File: src/rtl/mem_arbiter.sv
// Two-port round-robin arbiter in front of a single 1-cycle-read RAM.
// IF is read-only; LS reads and writes; each port owns a response slot.
module mem_arbiter_slot #(
    parameter int WIDTH = 8
) (
    input  logic             clock,
    input  logic             reset_n,
    input  logic             accept,
    input  logic             rsp_ready,
    input  logic [WIDTH-1:0] mem_data_o,
    output logic             rsp_valid,
    output logic [WIDTH-1:0] rsp_data,
    output logic             open
);
    typedef enum logic [1:0] {EMPTY, INFLIGHT, HELD} state_t;

    state_t           state;
    logic [WIDTH-1:0] hold;

    always_ff @(posedge clock) begin
        if (!reset_n) begin
            state <= EMPTY;
            hold  <= '0;
        end else begin
            case (state)
                EMPTY: begin
                    if (accept) state <= INFLIGHT;
                end
                INFLIGHT: begin
                    if (rsp_ready) begin
                        state <= accept ? INFLIGHT : EMPTY;
                    end else begin
                        hold  <= mem_data_o;
                        state <= HELD;
                    end
                end
                HELD: begin
                    if (rsp_ready) state <= accept ? INFLIGHT : EMPTY;
                end
                default: state <= EMPTY;
            endcase
        end
    end

    assign rsp_valid = (state != EMPTY);
    assign open      = (state == EMPTY) || (rsp_valid && rsp_ready);

    always_comb begin
        rsp_data = '0;
        unique case (1'b1)
            (state == INFLIGHT): rsp_data = mem_data_o;
            (state == HELD):     rsp_data = hold;
            default:             rsp_data = '0;
        endcase
    end
endmodule

module mem_arbiter #(
    parameter int WIDTH = 8,
    parameter int DEPTH = 32,
    localparam int AW = $clog2(DEPTH)
) (
    input  logic             clock,
    input  logic             reset_n,
    input  logic             if_req_valid,
    output logic             if_req_ready,
    input  logic [AW-1:0]    if_addr,
    output logic             if_rsp_valid,
    input  logic             if_rsp_ready,
    output logic [WIDTH-1:0] if_rsp_data,
    input  logic             ls_req_valid,
    output logic             ls_req_ready,
    input  logic             ls_we,
    input  logic [AW-1:0]    ls_addr,
    input  logic [WIDTH-1:0] ls_wdata,
    output logic             ls_rsp_valid,
    input  logic             ls_rsp_ready,
    output logic [WIDTH-1:0] ls_rsp_data,
    output logic             mem_write_en,
    output logic [AW-1:0]    mem_w_addr,
    output logic [WIDTH-1:0] mem_data_i,
    output logic [AW-1:0]    mem_r_addr,
    input  logic [WIDTH-1:0] mem_data_o,
    input  logic             mem_ready
);
    logic gate;
    logic if_open, ls_open;
    logic if_elig, ls_rd_elig, ls_wr_elig, ls_elig;
    logic grant_if, grant_ls;
    logic last_ls;

    // Reset also blocks grants so no write can slip through while reset_n is low.
    assign gate       = reset_n && mem_ready;
    assign if_elig    = gate && if_req_valid && if_open;
    assign ls_rd_elig = gate && ls_req_valid && !ls_we && ls_open;
    assign ls_wr_elig = gate && ls_req_valid && ls_we;
    assign ls_elig    = ls_rd_elig || ls_wr_elig;

    assign grant_if = if_elig && (!ls_elig || last_ls);
    assign grant_ls = ls_elig && (!if_elig || !last_ls);

    assign if_req_ready = grant_if;
    assign ls_req_ready = grant_ls;

    always_ff @(posedge clock) begin
        if (!reset_n) begin
            last_ls <= 1'b1;
        end else if (grant_if) begin
            last_ls <= 1'b0;
        end else if (grant_ls) begin
            last_ls <= 1'b1;
        end
    end

    assign mem_write_en = grant_ls && ls_we;
    assign mem_w_addr   = ls_addr;
    assign mem_data_i   = ls_wdata;
    assign mem_r_addr   = grant_ls ? ls_addr : if_addr;

    mem_arbiter_slot #(.WIDTH(WIDTH)) u_if_slot (
        .clock      (clock),
        .reset_n    (reset_n),
        .accept     (grant_if),
        .rsp_ready  (if_rsp_ready),
        .mem_data_o (mem_data_o),
        .rsp_valid  (if_rsp_valid),
        .rsp_data   (if_rsp_data),
        .open       (if_open)
    );

    mem_arbiter_slot #(.WIDTH(WIDTH)) u_ls_slot (
        .clock      (clock),
        .reset_n    (reset_n),
        .accept     (grant_ls && !ls_we),
        .rsp_ready  (ls_rsp_ready),
        .mem_data_o (mem_data_o),
        .rsp_valid  (ls_rsp_valid),
        .rsp_data   (ls_rsp_data),
        .open       (ls_open)
    );
endmodule

File: config.mk
export PLATFORM = asap7
export DESIGN_NAME = mem_arbiter
export DESIGN_NICKNAME = d
export VERILOG_FILES = /design/src/rtl/mem_arbiter.sv
export SDC_FILE = /design/constraint.sdc
export NUM_CORES = 1
export LEC_CHECK = 0
export BUFFER_PORTS_ARGS = -buffer_cell BUFx2_ASAP7_75t_R
export CAP_MARGIN = 20
export CORE_MARGIN = 1
export CORE_UTILIZATION = 42
export CORNER = BC
export CTS_CLUSTER_DIAMETER = 8
export DETAILED_ROUTE_END_ITERATION = 8
export PLACE_DENSITY = 0.82
export SETUP_SLACK_MARGIN = 40.0
export SLEW_MARGIN = 10
export SYNTH_ARGS = -nofsm -noshare
export SYNTH_HDL_FRONTEND = slang
export SYNTH_SLANG_ARGS = --single-unit
File: constraint.sdc
# times in ps, capacitances in fF
create_clock -name clock -period 160 [get_ports clock]
set_input_delay 16 -clock clock [delete_from_list [all_inputs] [get_ports clock]]
set_output_delay 16 -clock clock [all_outputs]
set_load 2 [all_outputs]
Yosys cells after proc, flatten, opt, wreduce, memory -nomap -nowiden
Index checks and enable logic that the tools add are counted.
{"block": "totals", "register_bits": 21, "n_memories": 0, "out_inout_bits": 39, "wordCells": 61, "ram_bits": 0, "mem_bits_ro": 0, "latch_bits": 0}
{"block": "classes", "n_lt_le_gt_ge": 0, "eq_ne": 8, "n_addsub": 0, "mux": 15, "n_bitwise": 2, "div_mod_pow": 0, "mul": 0, "reduce_logical": 31, "shifts": 0}
{"operator": "8-bit one-hot mux with 2 select lines", "n": 2}
{"operator": "1-bit logical AND", "n": 13}
{"operator": "2-bit 2-to-1 mux", "n": 6}
{"operator": "2-bit one-hot mux with 3 select lines", "n": 2}
{"operator": "2-bit AND reduction", "n": 4}
{"operator": "2-bit nonzero test", "n": 3}
{"operator": "1-bit logical OR", "n": 5}
{"operator": "5-bit 2-to-1 mux", "n": 1}
{"operator": "2-bit by 1-bit == test with 1-bit output (second input constant)", "n": 2}
{"operator": "2-bit == test (second input constant)", "n": 2}
{"operator": "1-bit zero test", "n": 4}
{"operator": "2-bit zero test", "n": 2}
{"operator": "1-bit 2-to-1 mux", "n": 4}
{"operator": "2-bit by 1-bit != test with 1-bit output (second input constant)", "n": 2}
{"operator": "2-bit != test (second input constant)", "n": 2}
{"operator": "1-bit NOT", "n": 2}

Longest topological paths before layout
Gate-level depths: netlist of the first run.
{"block": "logic_depth", "depth_word": 11, "mapped_depth": 6}

Hierarchy
From an unflattened synthesis of the first run, not the netlist that was laid out.
{"block": "unflattened", "cells_unflattened": 155, "hier_area_um2": 19.275}
{"module": "mem_arbiter_slot", "seq_area_each_um2": 2.916, "area_each_um2": 7.494, "cells_each": 58, "instances": 2}
{"module": "mem_arbiter", "seq_area_each_um2": 0.292, "area_each_um2": 4.287, "cells_each": 39, "instances": 1}

Worst setup path after synthesis of the first run
OpenSTA, ideal clock, no wires.
{"block": "synth_timing", "kind": "register -> output", "startpoint": "register u_if_slot.state[0]", "endpoint": "output mem_r_addr[0]", "arrival_time_ps": 148.6, "setup_slack_ps": -4.6, "path_stages_with_launch": 5, "required_time_ps": 144.0, "cell_sequence": "DFFHQNx1 -> AO21x2 -> AND5x2 -> NOR2x2 -> AO21x2"}
{"block": "synth_via", "elab_chain_cells": 8}
{"element": "start, declared", "line_no": "17", "text": "state_t state;"}
{"element": "start signal, assigned", "line_no": "31", "text": "state <= accept ? INFLIGHT : EMPTY;"}
{"element": "start signal, assigned", "line_no": "38", "text": "if (rsp_ready) state <= accept ? INFLIGHT : EMPTY;"}
{"element": "2-bit nonzero test", "line_no": "45", "text": "assign rsp_valid = (state != EMPTY);"}
{"element": "1-bit logical AND", "line_no": "46", "text": "assign open = (state == EMPTY) || (rsp_valid && rsp_ready);"}
{"element": "1-bit logical OR *", "line_no": "46"}
{"element": "1-bit logical AND *", "line_no": "94", "text": "assign if_elig = gate && if_req_valid && if_open;"}
{"element": "1-bit zero test *", "line_no": "100", "text": "assign grant_ls = ls_elig && (!if_elig || !last_ls);"}
{"element": "1-bit logical OR *", "line_no": "100"}
{"element": "1-bit logical AND *", "line_no": "100"}
{"element": "net ls_req_ready", "line_no": "72", "text": "output logic ls_req_ready,"}
{"element": "5-bit 2-to-1 mux *", "line_no": "118", "text": "assign mem_r_addr = grant_ls ? ls_addr : if_addr;"}
{"element": "end, declared", "line_no": "82", "text": "output logic [AW-1:0] mem_r_addr,"}
Mark *: on every way through the listed nets, which the timed path passes. The rest lies on a longest branch.

Worst setup path after layout of the first run
{"block": "layout_timing", "startpoint": "register u_if_slot.state[0]", "endpoint": "output mem_r_addr[4]"}
{"block": "layout_via", "elab_chain_cells": 8}
{"element": "2-bit nonzero test", "line_no": "45"}
{"element": "1-bit logical AND", "line_no": "46"}
{"element": "1-bit logical OR *", "line_no": "46"}
{"element": "1-bit logical AND *", "line_no": "94"}
{"element": "1-bit zero test *", "line_no": "100"}
{"element": "1-bit logical OR *", "line_no": "100"}
{"element": "1-bit logical AND *", "line_no": "100"}
{"element": "5-bit 2-to-1 mux *", "line_no": "118"}
Every way passes the cells marked *; elsewhere a longest branch is shown, timed or not.

==> results.yml, run 1 <==
timing:
  finalSetupTns_ps: -631
  worst_slew_pin_slew_ps: 31.5
  setup_viol: 33
  timing.hold.ws_ps: 1.79
  fin_crit_sh_pct: 124
  rsz0062_at_grt: "true"
  maxSlewViolCount: 0
  hold_violations: 0
  max_freq_mhz: 5060
  period_minus_slack_ps: 198
  fin_ws_ps: -37.6
  final.setup_skew_ps: 2.97
  slew_headroom_pct: 90.2
synth:
  synth_top_area_cell: "DFFHQNx1"
  yosys_register_bits: 21
  yosys.area.top_type_share_pct: 34.2
  yosys_warnings: 1
  yosys.cell_types.count: 22
  synth_nets: 181
  seq_area_frac_synth_pct: 34.2
  syn_area_um2: 17.9
  synth_cells: 147
  synth_area_leaders: "DFFHQNx1, OA211x2, AO22x1, NAND2x1, BUFx2"
  synth.avg_cell_area_um2: 0.122
flow_run:
  cap_violations: 0
setup_path:
  path_class: "reg2out"
  rrSetupSlack_ps: -9
  crit_path_end_kind: "output pin"
  cp_max_fo: 8
  worstPathArrival_ps: 182
  startpoint_type: "flip-flop"
  required_ps: 144
clocking:
  cts_made_buffers: 3
  root_buffer: "BUFx2"
  htreeDepth: 1
  clkSinkCount: 21
  clockBufferDepth: 2
  cts_tree: "done"
  clock_latency_ps: 35
  worst_setup_hold_path_clk_slew_ps: 27
pwr:
  power_frac_comb_pct: 20.4
  power_frac_clock_pct: 30.9
  vdd_drop_max_v: 0.00534
  power.switching_uw: 103
  power.leakage_uw: 0.0184
  power.density_nw_per_um2: 16400
  intPower_uw: 317
  p_sw_share_pct: 24.5
  pwr-share-seq_pct: 48.7
grt:
  overflow: 0
  grt_pass1_vias: 1518
  grt_pass1_wl_um: 679
  grt_max_degree: 22
  grt_usage_pct: 7.38
detailed_routing:
  route.m3.wl_um: 186
  drt_first_pass_iters: 2
  vias_per_cell: 5.98
  drt.antenna.violating_nets: 0
  route.m4.wl_um: 64
  drc: 0
  dr.first_iter.drc_count: 33
  via_count: 1525
  wl_per_cell_um: 1.68
  wl_um: 428
  wl_m2_um: 158
floorplanning:
  ios: 73
  fp.dieW_um: 8.53
  coreArea_um2: 40.2
  die_h_um: 8.53
  dieArea_um2: 72.8
  start_util_pct: 44.5
  rows: 23
status:
  violations: "negative setup slack"
  outcome: "finished, violations left"
cells_and_area:
  final_cell_mix: "BUFx2, BUFx3, INVx1, OA211x2, DFFHQNx1"
  nets: 244
  area.growth.synth_to_final_pct: 43.2
  drive_gt1_share_pct: 69.9
  final_common_cell: "BUFx2"
  diodes: 0
  fin_area_um2: 25.7
placement:
  postPlaceCellArea_um2: 22.8
  hpwl_um: 311
  globalplace.congestion: 0.517
  io_buffers: 56
worst_hold_path:
  min_path_type: "in2reg"
kinds of logic (layout without fill, tap and decap cells):
group,count (synthesis),after routing,share of synthesized area (%)
AOI/OAI and AO/OA,48,48,31.4
DFF,21,21,34.2
buffers and inverters,43,103,14.6
adders and majority gates,1,1,0.732
and+or+nand+nor,34,36,19.0
sequential cells by signal, indices dropped and copies added (netlist names):
name             cells
u_ls_slot.state      2
u_if_slot.hold       8
u_ls_slot.hold       8
u_if_slot.state      2
last_ls              1
synthesized netlist by cell type:
master,n
INVx1,23
DFFHQNx1,21
OA211x2,19
NAND2x1,17
AO22x1,16
BUFx2,15
AO21x2,6
OA21x2,6
NOR2x1,5
AND2x2,3
BUFx3,3
OR3x1,3
AND4x1,1
AND4x2,1
AND5x2,1
AO21x1,1
BUFx4f,1
BUFx6f,1
MAJx2,1
NAND2x2,1
NAND3x1,1
NOR2x2,1
metrics by stage:
step	util (%)	instances	setup slack [ps]	total power, uW
2_1_floorplan	-	147	2.36	261
3_3_place_gp	56.6	238	-0.507	286
3_5_place_dp	56.6	238	-2.78	287
4_1_cts	63.0	254	-39.0	420
5_1_grt	63.8	255	-42.6	430
6_report	63.8	255	-37.6	420
power groups by stage:
stage	Clock [uW]	Sequential, uW	Combinational, uW
finish	130	205	85.6
global route	136	205	89.2
CTS	130	205	84.9
detailed placement	0	213	73.8
global placement	0	213	73.5
floorplan	0	213	47.8
worst paths after layout:
check,from,endpoint,cells after the start
max,u_if_slot.state[0]$_SDFFE_PN0P_,mem_r_addr[4],5
min,mem_data_o[6],u_if_slot.hold[6]$_SDFFE_PN0P_,2
max reg2reg,u_if_slot.state[0]$_SDFFE_PN0P_,u_if_slot.hold[6]$_SDFFE_PN0P_,7
min reg2reg,last_ls$_SDFFE_PN1P_,last_ls$_SDFFE_PN1P_,2
layout make-up:
cell class                 count  area (um^2)
inverter                      23         1.08
multi-input combinational     85         10.1
timing repair buffer          76         6.52
fill                         203         14.6
sequential                    21         6.15
clock buffer                   4        0.452
tap                           46         1.34
repair_timing:
action,4_1_cts,5_1_grt
setup buffers,7,1
gates cloned,3,0
pin swaps,26,7
setup endpoints to repair,46,47
hold buffers,2,0
hold endpoints to repair,1,0
gates resized for setup,56,4
per-layer routing:
metal	part of all wire [%]	up-vias	GRT usage [%]
M1	-	618	-
M4	15	35	3.84
M5	4.2	4	2.48
M3	43	88	14.1
M7	0	-	0
M2	37	780	15.7
M6	0	0	0.0942
critical path, cell delays in order, from the launching register on:
cell and delay, ps:
DFFHQNx2 45, AO21x2 18, AND5x2 30, NOR2x2 17
AO21x2 21, BUFx3 13
Note: power is estimated with default switching activity, not from simulation.
==> inputs of run 2 (changes only) <==
ABC_AREA = 1   (was unset)
CORE_UTILIZATION = 44   (was 42)
PLACE_DENSITY = 0.83   (was 0.82)
==> results.yml, run 2 <==
cells_and_area:
  drive_gt1_share_pct: 53.1
  final_cell_mix: "BUFx3, BUFx2, INVx1, AND3x1, DFFHQNx1"
  final_common_cell: "BUFx3"
  diodes: 0
  post-route-util_pct: 70.1
  nets: 293
  reg_top3: "u_if_slot.hold x8, u_ls_slot.hold x8"
  area.growth.synth_to_final_pct: 51.1
  finalNonFillerCells: 306
synth:
  synth.most_common_cell: "INVx1"
  synth_top_area_cell: "DFFHQNx1"
  yosys.area.top_type_share_pct: 30.2
  ys.flop_type: "DFFHQNx1"
  synth_cells: 181
  synth_area_leaders: "DFFHQNx1, AO22x1, AND3x1, NAND2x1, AO21x1"
  yosys_warnings: 1
  yosys.cell_types.count: 20
  seq_area_frac_synth_pct: 30.2
  synth.avg_cell_area_um2: 0.112
  synth_nets: 215
  yosys_register_bits: 21
  syn_area_um2: 20.3
  synth-async-reset-ratio_pct: 0
  synthTopCellsByCount: "INVx1, DFFHQNx1, AND3x1"
flow_run:
  cap_violations: 0
detailed_routing:
  wl_per_cell_um: 1.72
  drc: 0
  drt_first_pass_iters: 3
  via_count: 1839
  drt.antenna.violating_nets: 0
  vias_per_cell: 6.01
  wl_um: 526
  dr.first_iter.drc_count: 37
clocking:
  cts_made_buffers: 3
  worst_setup_hold_path_clk_slew_ps: 29
  clkSinkCount: 21
  cts_tree: "done"
  postCtsHoldBufs: 0
  htreeDepth: 1
  root_buffer: "BUFx2"
  clock_latency_ps: 36
  clockBufferDepth: 2
placement:
  io_buffers: 56
  globalplace.congestion: 0.500
  dp_cells: 273
  hpwl_um: 333
grt:
  grt_max_degree: 21
  overflow: 0
  grt_pass1_vias: 1795
  grt_pass1_wl_um: 807
  grt_usage_pct: 8.10
status:
  violations: "negative setup slack"
  outcome: "finished, violations left"
floorplanning:
  rows: 24
  die_h_um: 8.79
  ios: 73
  start_util_pct: 46.4
  coreArea_um2: 43.7
  dieArea_um2: 77.2
  fp.dieW_um: 8.79
timing:
  setup_viol: 30
  maxSlewViolCount: 0
  fin_ws_ps: -36.0
  final.setup_skew_ps: 3.12
  period_minus_slack_ps: 196
  rsz0062_at_grt: "true"
  max_freq_mhz: 5100
  slew_headroom_pct: 87.4
  worst_slew_pin_slew_ps: 40.2
  fin_crit_sh_pct: 122
  hold_violations: 0
  finalSetupTns_ps: -726
  timing.hold.ws_ps: 4.25
setup_path:
  crit_buf_inv: 1
  worstPathArrival_ps: 180
  startpoint_type: "flip-flop"
  cpLargestDelayFamily: "simple AND/OR/NAND/NOR gates"
  max_stage_delay_ps: 50
  cp_cell_sequence: "NAND2x2, NAND2x2, NAND2x1, NOR3x1, NOR2x1, BUFx3"
  cp_max_fo: 4
  path_common_cell: "NAND2x2"
  required_ps: 144
  slowest_stage: "DFFHQNx1"
  path_class: "reg2out"
  crit_path_end_kind: "output pin"
pwr:
  pwr-share-seq_pct: 44.5
  vdd_drop_max_v: 0.00436
  power.leakage_uw: 0.0234
  power_frac_clock_pct: 28.7
  p_sw_share_pct: 28.5
  power_frac_comb_pct: 26.8
  power.switching_uw: 132
  power.density_nw_per_um2: 15200
  intPower_uw: 333
  finalPower_uw: 465
worst_hold_path:
  min_path_type: "in2reg"
==> run 2: cell count changes in the layout (fill, tap and decap cells not counted), sizes merged, moves of 3 or more <==
| cell | previous run | this run |
|---|---|---|
| AND3 | 0 | 20 |
| INV | 23 | 33 |
| NOR2 | 7 | 15 |
| OA211 | 19 | 3 |
| NAND2 | 18 | 22 |
| OR3 | 3 | 0 |
| AO21 | 7 | 17 |
| NOR3 | 0 | 6 |
| OA21 | 6 | 1 |
| AOI21 | 0 | 6 |
| BUF | 80 | 91 |
==> run 2: routing by layer <==
| metal | track usage, % | wire length [um] | vias to the layer above |
|---|---|---|---|
| M1 | - | - | 739 |
| M2 | 16.5 | 190 | 934 |
| M3 | 16.6 | 257 | 118 |
| M4 | 3.49 | 53 | 40 |
| M5 | 2.53 | 24 | 8 |
| M6 | 0.259 | 0 | 0 |
| M7 | 0 | 0 | - |
==> run 2: cell families (layout without fill, tap and decap cells) <==
kind of cell / after synthesis / in the layout / share of synthesized area [%]
flops: 21 / 21 / 30.2
buf+inv: 53 / 124 / 14.6
compound gates: 45 / 45 / 24.5
simple gates: 62 / 68 / 30.7
==> run 2: worst register-to-register path: cells and delay by family, from the launching register on <==
| kind | cells | stage delay [ps] |
|---|---|---|
| buf+inv | 3 | 48 |
| flops | 1 | 50 |
| simple gates | 3 | 59 |
==> run 2: layout make-up <==
| class | instances | area [um^2] |
|---|---|---|
| inverter | 33 | 1.65 |
| sequential | 21 | 6.17 |
| clock buffer | 4 | 0.452 |
| timing repair buffer | 87 | 8.02 |
| fill | 228 | 13.1 |
| tap | 48 | 1.40 |
| multi-input combinational | 113 | 13.0 |
==> run 2: power by group through the flow <==
stage	logic, uW	clock network, uW	registers [uW]
after floorplan	70.3	0	215
after global placement	99.0	0	215
after detailed placement	99.6	0	215
after CTS	118	134	207
after global routing	129	139	208
final	125	134	207
==> run 2: repair_timing <==
item / in CTS / in global routing
endpoints found under the setup margin: 47 / 47
setup buffers: 16 / 7
pin swaps: 19 / 31
cloned: 4 / 2
gates resized for setup: 50 / 23
==> run 2: final timing paths <==
check                             startpoint                        endpoint  slack [ps]  cells past startpoint
max reg2reg  u_ls_slot.state[1]$_SDFFE_PN0P_  u_ls_slot.hold[6]$_SDFFE_PN0P_          -5                      6
min reg2reg   u_if_slot.hold[0]$_SDFFE_PN0P_  u_if_slot.hold[0]$_SDFFE_PN0P_          54                      3
min                            mem_data_o[4]  u_if_slot.hold[4]$_SDFFE_PN0P_           4                      4
max          u_ls_slot.state[0]$_SDFFE_PN0P_                   mem_r_addr[4]         -36                      6
==> run 2: per-stage QoR <==
step	setup WS, ps	area, um^2
6_report	-36.0	30.6
2_1_floorplan	9.58	20.8
5_1_grt	-42.6	30.6
3_5_place_dp	-0.886	25.4
4_1_cts	-38.2	29.0
3_3_place_gp	2.92	25.4
